File: src/rtl/btn_event_if.sv
// Button-event bundle: debounced level into the decoder, event pulses and count out.
interface btn_event_if;
  localparam int unsigned EVT_W = 8;

  logic             btn_deb;
  logic             click_pulse;
  logic             double_pulse;
  logic             long_pulse;
  logic             repeat_pulse;
  logic             busy;
  logic [EVT_W-1:0] event_count;

  // master drives the button level, slave is the decoder producing events
  modport master (
    output btn_deb,
    input  click_pulse, double_pulse, long_pulse, repeat_pulse, busy, event_count
  );

  modport slave (
    input  btn_deb,
    output click_pulse, double_pulse, long_pulse, repeat_pulse, busy, event_count
  );
endinterface

File: src/rtl/btn_event_decoder.sv
// Classifies debounced button presses into click / double-click / long-press / auto-repeat
// one-tick pulses on clk_5ms, and keeps a running mod-256 count of emitted events.
module btn_event_decoder #(
  parameter int unsigned LONG_TICKS   = 200,
  parameter int unsigned DCLICK_TICKS = 60,
  parameter int unsigned REPEAT_TICKS = 40,
  parameter int unsigned CNT_W        = 9
) (
  input  logic        clk_5ms,
  input  logic        rst,
  btn_event_if.slave  bus
);

  localparam int unsigned EVT_W = 8;
  localparam logic [CNT_W-1:0] CNT_ONE   = CNT_W'(1);
  localparam logic [CNT_W-1:0] LONG_M1   = CNT_W'(LONG_TICKS - 1);
  localparam logic [CNT_W-1:0] DCLICK_M  = CNT_W'(DCLICK_TICKS);
  localparam logic [CNT_W-1:0] REPEAT_M1 = CNT_W'(REPEAT_TICKS - 1);

  typedef enum logic [2:0] {
    S_IDLE,
    S_PRESS1,
    S_WAIT2,
    S_PRESS2,
    S_LONG_HOLD
  } state_e;

  state_e           state_q, state_d;
  logic [CNT_W-1:0] cnt_q, cnt_d;
  logic             btn_q;
  logic             click_q, click_d;
  logic             double_q, double_d;
  logic             long_q, long_d;
  logic             repeat_q, repeat_d;
  logic             busy_q, busy_d;
  logic [EVT_W-1:0] evt_q, evt_d;
  logic             rise_c, fall_c;

  assign rise_c = bus.btn_deb & ~btn_q;
  assign fall_c = ~bus.btn_deb & btn_q;

  // btn_q resets high so a button held through reset is ignored until re-pressed
  always_ff @(posedge clk_5ms or posedge rst) begin
    if (rst) begin
      state_q  <= S_IDLE;
      cnt_q    <= '0;
      btn_q    <= 1'b1;
      click_q  <= 1'b0;
      double_q <= 1'b0;
      long_q   <= 1'b0;
      repeat_q <= 1'b0;
      busy_q   <= 1'b0;
      evt_q    <= '0;
    end else begin
      state_q  <= state_d;
      cnt_q    <= cnt_d;
      btn_q    <= bus.btn_deb;
      click_q  <= click_d;
      double_q <= double_d;
      long_q   <= long_d;
      repeat_q <= repeat_d;
      busy_q   <= busy_d;
      evt_q    <= evt_d;
    end
  end

  // Next-state, shared tick counter and event decode
  always_comb begin
    state_d  = state_q;
    cnt_d    = cnt_q;
    click_d  = 1'b0;
    double_d = 1'b0;
    long_d   = 1'b0;
    repeat_d = 1'b0;
    case (state_q)
      S_IDLE: begin
        if (rise_c) begin
          state_d = S_PRESS1;
          cnt_d   = CNT_ONE;
        end
      end
      S_PRESS1: begin
        if (fall_c) begin
          state_d = S_WAIT2;
          cnt_d   = CNT_ONE;
        end else if (cnt_q == LONG_M1) begin
          long_d  = 1'b1;
          state_d = S_LONG_HOLD;
          cnt_d   = '0;
        end else begin
          cnt_d = cnt_q + CNT_ONE;
        end
      end
      S_WAIT2: begin
        if (rise_c) begin
          state_d = S_PRESS2;
          cnt_d   = CNT_ONE;
        end else if (cnt_q == DCLICK_M) begin
          click_d = 1'b1;
          state_d = S_IDLE;
        end else begin
          cnt_d = cnt_q + CNT_ONE;
        end
      end
      S_PRESS2: begin
        if (fall_c) begin
          double_d = 1'b1;
          state_d  = S_IDLE;
        end else if (cnt_q == LONG_M1) begin
          // first click is committed, second press turns into a long press
          click_d = 1'b1;
          long_d  = 1'b1;
          state_d = S_LONG_HOLD;
          cnt_d   = '0;
        end else begin
          cnt_d = cnt_q + CNT_ONE;
        end
      end
      S_LONG_HOLD: begin
        if (fall_c) begin
          state_d = S_IDLE;
        end else if (cnt_q == REPEAT_M1) begin
          repeat_d = 1'b1;
          cnt_d    = '0;
        end else begin
          cnt_d = cnt_q + CNT_ONE;
        end
      end
      default: begin
        state_d = S_IDLE;
        cnt_d   = '0;
      end
    endcase
    busy_d = (state_d != S_IDLE);
    evt_d  = evt_q + EVT_W'(click_d) + EVT_W'(double_d) + EVT_W'(long_d) + EVT_W'(repeat_d);
  end

  assign bus.click_pulse  = click_q;
  assign bus.double_pulse = double_q;
  assign bus.long_pulse   = long_q;
  assign bus.repeat_pulse = repeat_q;
  assign bus.busy         = busy_q;
  assign bus.event_count  = evt_q;

endmodule
File: src/flat_wrapper.sv
// flat-port wrapper written by rule: the top's interface ports become plain ports
module btn_event_decoder_flat 
#(
  parameter int unsigned LONG_TICKS   = 200,
  parameter int unsigned DCLICK_TICKS = 60,
  parameter int unsigned REPEAT_TICKS = 40,
  parameter int unsigned CNT_W        = 9
)
  (clk_5ms, rst, bus_btn_deb, bus_click_pulse, bus_double_pulse, bus_long_pulse, bus_repeat_pulse, bus_busy, bus_event_count);
  btn_event_if bus_i ();
  input  logic clk_5ms;
  input  logic rst;
  input wire logic [$bits(bus_i.btn_deb)-1:0] bus_btn_deb;
  output wire logic [$bits(bus_i.click_pulse)-1:0] bus_click_pulse;
  output wire logic [$bits(bus_i.double_pulse)-1:0] bus_double_pulse;
  output wire logic [$bits(bus_i.long_pulse)-1:0] bus_long_pulse;
  output wire logic [$bits(bus_i.repeat_pulse)-1:0] bus_repeat_pulse;
  output wire logic [$bits(bus_i.busy)-1:0] bus_busy;
  output wire logic [$bits(bus_i.event_count)-1:0] bus_event_count;
  assign bus_i.btn_deb = bus_btn_deb;
  assign bus_click_pulse = bus_i.click_pulse;
  assign bus_double_pulse = bus_i.double_pulse;
  assign bus_long_pulse = bus_i.long_pulse;
  assign bus_repeat_pulse = bus_i.repeat_pulse;
  assign bus_busy = bus_i.busy;
  assign bus_event_count = bus_i.event_count;
  btn_event_decoder #(.LONG_TICKS(LONG_TICKS), .DCLICK_TICKS(DCLICK_TICKS), .REPEAT_TICKS(REPEAT_TICKS), .CNT_W(CNT_W)) u_core (.clk_5ms(clk_5ms), .rst(rst), .bus(bus_i));
endmodule
File: config.mk
export PLATFORM = asap7
export DESIGN_NAME = btn_event_decoder_flat
export DESIGN_NICKNAME = d
export VERILOG_FILES = /design/src/rtl/btn_event_if.sv /design/src/rtl/btn_event_decoder.sv /design/src/flat_wrapper.sv
export SDC_FILE = /design/constraint.sdc
export NUM_CORES = 1
export LEC_CHECK = 0
export ABC_CLOCK_PERIOD_IN_PS = 350
export BUFFER_PORTS_ARGS = -buffer_cell BUFx4_ASAP7_75t_R
export CAP_MARGIN = 20
export CORE_MARGIN = 1
export CORE_UTILIZATION = 59
export CORNER = BC
export DETAILED_ROUTE_END_ITERATION = 16
export PLACE_DENSITY = 0.81
export RECOVER_POWER = 50
export SETUP_SLACK_MARGIN = 50.0
export SYNTH_ARGS = -nofsm -noshare
export SYNTH_HDL_FRONTEND = slang
export SYNTH_SLANG_ARGS = --single-unit
File: constraint.sdc
# times in ps, capacitances in fF
create_clock -name clk_5ms -period 350 [get_ports clk_5ms]
set_clock_uncertainty 20 [all_clocks]
set_input_delay 70 -clock clk_5ms [delete_from_list [all_inputs] [get_ports clk_5ms]]
set_output_delay 70 -clock clk_5ms [all_outputs]
set_load 0.5 [all_outputs]
==> results.py <==
metrics = {
    "worst_setup_path": {
        "setup.worst_path.end_class": "flop",
        "worst_path_dominant_cell_family": "simple AND/OR/NAND/NOR gates",
        "crit_slowest_cell": "DFFASRHQNx1_ASAP7_75t_R",
        "worstPathMaxFanout": 6,
        "number_of_gates_on_the_worst_path_with_buffers_counted": 10,
        "cp-startpoint": "u_core.cnt_q[1]",
        "crit_path_end": "u_core.bus.event_count[4]",
        "worst_ep_arrival_time_ps": 322,
        "regToRegStartpoint": "u_core.cnt_q[1]",
        "cp_slowest_stage_delay_ps": 49,
        "reg2reg_slack_ps": 33,
        "timing.critical_path.from_type": "flop",
        "cp_cell_sequence": "OR2x6 > OR4x2 > OR4x1 > AO21x1 > AO21x1 > FAx1 > OR2x2 > AND4x2 > OA21x2 > XNOR2x2",
        "path_common_cell": "AO21x1_ASAP7_75t_R",
        "kind_of_critical_path": "flop to flop",
        "regToRegEndpoint": "u_core.bus.event_count[4]",
        "worst_case_reg_to_reg_path_depth": 10,
        "crit_required_ps": 356,
        "buffers_and_inverters_on_the_worst_path": 0,
    },
    "clocking": {
        "cts.hold.buffers_added": 0,
        "cts_buf_count": 3,
        "cts_num_sinks": 26,
        "clk_root_buffer_cell": "BUFx2_ASAP7_75t_R",
        "clk_latency_ps": 37,
        "cts.clk_slew.worst_paths_ps": 28,
        "tritoncts": "done",
        "cts_buffer_depth": 2,
        "level_count_of_the_clock_h_tree": 1,
    },
    "floorplanning": {
        "rows": 22,
        "initial_core_util": 0.620,
        "design.core.area_sq_um": 36.6,
        "dieHeight_um": 8.20,
        "die-area_sq_um": 67.2,
        "top_level_ports": 16,
        "die_width_um": 8.20,
    },
    "power_and_ir_drop": {
        "powerDensity_nw_per_um2": 15500,
        "peakVddDrop_uv": 4100,
        "total_power_uw": 432,
        "p_leak_nw": 16.6,
    },
    "sta": {
        "fin_setup_tns_ps": 0,
        "tightestPinTransition_ps": 94.2,
        "drv_slew": 0,
        "maxSlewHeadroom": 0.706,
        "max_freq_mhz": 3160,
        "final.min_clock_period_ps": 317,
        "finalCritPeriodShare": 0.905,
        "hold_viol": 0,
        "setup_repair_after_global_routing_missed_its_margin": "yes",
        "report.final.setup_viol": 0,
    },
    "global_route": {
        "grt_util_m3": 0.154,
        "grt_first_pass_wirelength_um": 630,
        "grt.m4_usage": 0.0203,
        "largest_net_degree_at_the_start_of_global_routing": 17,
        "grt-ovfl-total": 0,
        "groute.layer.m2.usage": 0.157,
        "globalRouteTotalUtil": 0.0726,
        "grt-busiest-layer": "M2",
        "first_global_vias": 1430,
    },
    "route": {
        "num_vias": 1620,
        "first_iter_violations": 23,
        "detail_route.first_pass.iterations": 2,
        "route.detailed.vias_per_inst": 6.23,
        "drt_wl_total_um": 386,
        "number_of_remaining_drc_errors": 0,
        "antenna_left": 0,
        "wl_per_cell_um": 1.48,
    },
    "flow_run": {
        "cap_viol_max_count": 0,
    },
    "synthesis": {
        "portion_of_the_post_synthesis_area_used_by_sequential_elements": 0.435,
        "synth.yosys.warnings": 1,
        "syn-instance-count": 161,
        "synth.cell_area_sq_um": 22.7,
        "postSynthAreaPerCell_sq_um": 0.141,
        "synth-seq-cells": 26,
        "ys_types": 27,
    },
    "finish": {
        "num_antenna_cells": 0,
        "relative_area_change_from_synthesis_to_final_layout_pct": 23.0,
        "core_occupancy_in_the_finished_layout": 0.762,
        "multi_input_area_sq_um": 11.3,
        "fillerInstances": 182,
        "drive_above_1_share": 0.375,
        "fin_nets": 222,
        "seq_area_sq_um": 9.86,
        "layout.cells.most_common_list": "26 x DFFASRHQNx1_ASAP7_75t_R, 26 x TIEHIx1_ASAP7_75t_R, 24 x INVx1_ASAP7_75t_R",
    },
    "place": {
        "dp_hpwl_um": 296,
        "final_weighted_congestion_of_routability_driven_global_placement": 0.494,
        "port_buffers": 15,
    },
    "min_path": {
        "timing.hold.worst.class": "primary input to flop",
    },
    "run_status": {
        "run_status": "complete, no violations",
    },
}
-- power by group --
part	internal [mW]	switching, mW	leakage [nW]
combinational	0.130	0.0941	13.6
clock	0.0118	0.0312	0.130
sequential	0.131	0.0335	2.92
-- Yosys cell counts --
cell | number | share of area
XOR2x2_ASAP7_75t_R | 1 | 0.0071
OR5x1_ASAP7_75t_R | 1 | 0.0051
XNOR2x2_ASAP7_75t_R | 8 | 0.057
OR2x6_ASAP7_75t_R | 1 | 0.0077
OR2x2_ASAP7_75t_R | 7 | 0.027
OR4x1_ASAP7_75t_R | 6 | 0.027
NOR2x1_ASAP7_75t_R | 8 | 0.031
TIEHIx1_ASAP7_75t_R | 1 | 0.0019
OA21x2_ASAP7_75t_R | 9 | 0.041
OAI21x1_ASAP7_75t_R | 6 | 0.031
AND2x2_ASAP7_75t_R | 7 | 0.027
AND5x1_ASAP7_75t_R | 1 | 0.0051
INVx1_ASAP7_75t_R | 24 | 0.046
FAx1_ASAP7_75t_R | 1 | 0.0090
DFFASRHQNx1_ASAP7_75t_R | 26 | 0.44
NAND2x2_ASAP7_75t_R | 1 | 0.0064
BUFx2_ASAP7_75t_R | 1 | 0.0032
OA211x2_ASAP7_75t_R | 6 | 0.031
BUFx3_ASAP7_75t_R | 4 | 0.015
AO21x1_ASAP7_75t_R | 4 | 0.015
AND3x1_ASAP7_75t_R | 12 | 0.046
OA31x2_ASAP7_75t_R | 2 | 0.019
NAND2x1_ASAP7_75t_R | 9 | 0.035
AOI211x1_ASAP7_75t_R | 2 | 0.015
OR4x2_ASAP7_75t_R | 3 | 0.015
OR3x1_ASAP7_75t_R | 8 | 0.031
AND4x1_ASAP7_75t_R | 2 | 0.0090
-- worst min path at each step --
stage / end / cells past startpoint / slack (ps) / startpoint
floorplan: u_core.bus.event_count[0] / 1 / 23 / u_core.bus.event_count[0]
global placement: u_core.bus.event_count[0] / 1 / 25 / u_core.bus.event_count[0]
detailed placement: u_core.bus.event_count[0] / 1 / 25 / u_core.bus.event_count[0]
CTS: u_core.btn_q / 1 / 18 / bus_btn_deb
global route: u_core.btn_q / 1 / 16 / bus_btn_deb
finish: u_core.btn_q / 1 / 19 / bus_btn_deb
-- what timing repair did --
item | CTS | global route
gates resized for setup | 0 | 1
gates cloned | 0 | 0
pin swaps | 6 | 10
setup endpoints to repair | 6 | 7
setup buffers | 4 | 6
-- through the flow --
stage | hold WS [ps] | setup WS (ps) | cell area (sq um) | instances
after floorplan | 22.8 | 14.7 | 23.8 | 186
after global placement | 24.9 | 24.2 | 26.8 | 247
after detailed placement | 25.4 | 23.7 | 26.8 | 247
after CTS | 17.9 | 30.1 | 27.3 | 254
after global routing | 16.1 | 25.4 | 27.9 | 260
final | 18.8 | 33.2 | 27.9 | 260
-- area by class of cell --
class                           instances  area share
Clock buffer                            3     0.00785
Tie cell                               26      0.0408
Tap cell                               44      0.0460
Multi-Input combinational cell        105       0.405
Inverter                               24      0.0377
Sequential cell                        26       0.354
Timing Repair Buffer                   32       0.109
-- metal layers --
metal | routed length, um | share of wire | vias up
M7 | 0 | 0 | -
M6 | 0 | 0 | 0
M5 | 9 | 0.023 | 0
M4 | 40 | 0.10 | 10
M3 | 203 | 0.53 | 102
M2 | 133 | 0.34 | 886
M1 | - | - | 622
-- flip-flops by register name, indices dropped and copies added (netlist names) --
register	count
u_core.bus.repeat_pulse	1
u_core.btn_q	1
u_core.cnt_q	9
u_core.bus.click_pulse	1
u_core.bus.busy	1
u_core.bus.event_count	8
u_core.state_q	3
u_core.bus.double_pulse	1
u_core.bus.long_pulse	1
-- logic make-up after synthesis --
kind of cell / share of synthesized area
buffers and inverters: 0.0650
other: 0.00193
XOR/XNOR: 0.0637
flip-flops: 0.435
AND/OR/NAND/NOR: 0.273
adder cells (fa/ha/maj): 0.00901
AO/OA/AOI/OAI: 0.153
No activity file was read; power rests on OpenSTA's default activity.
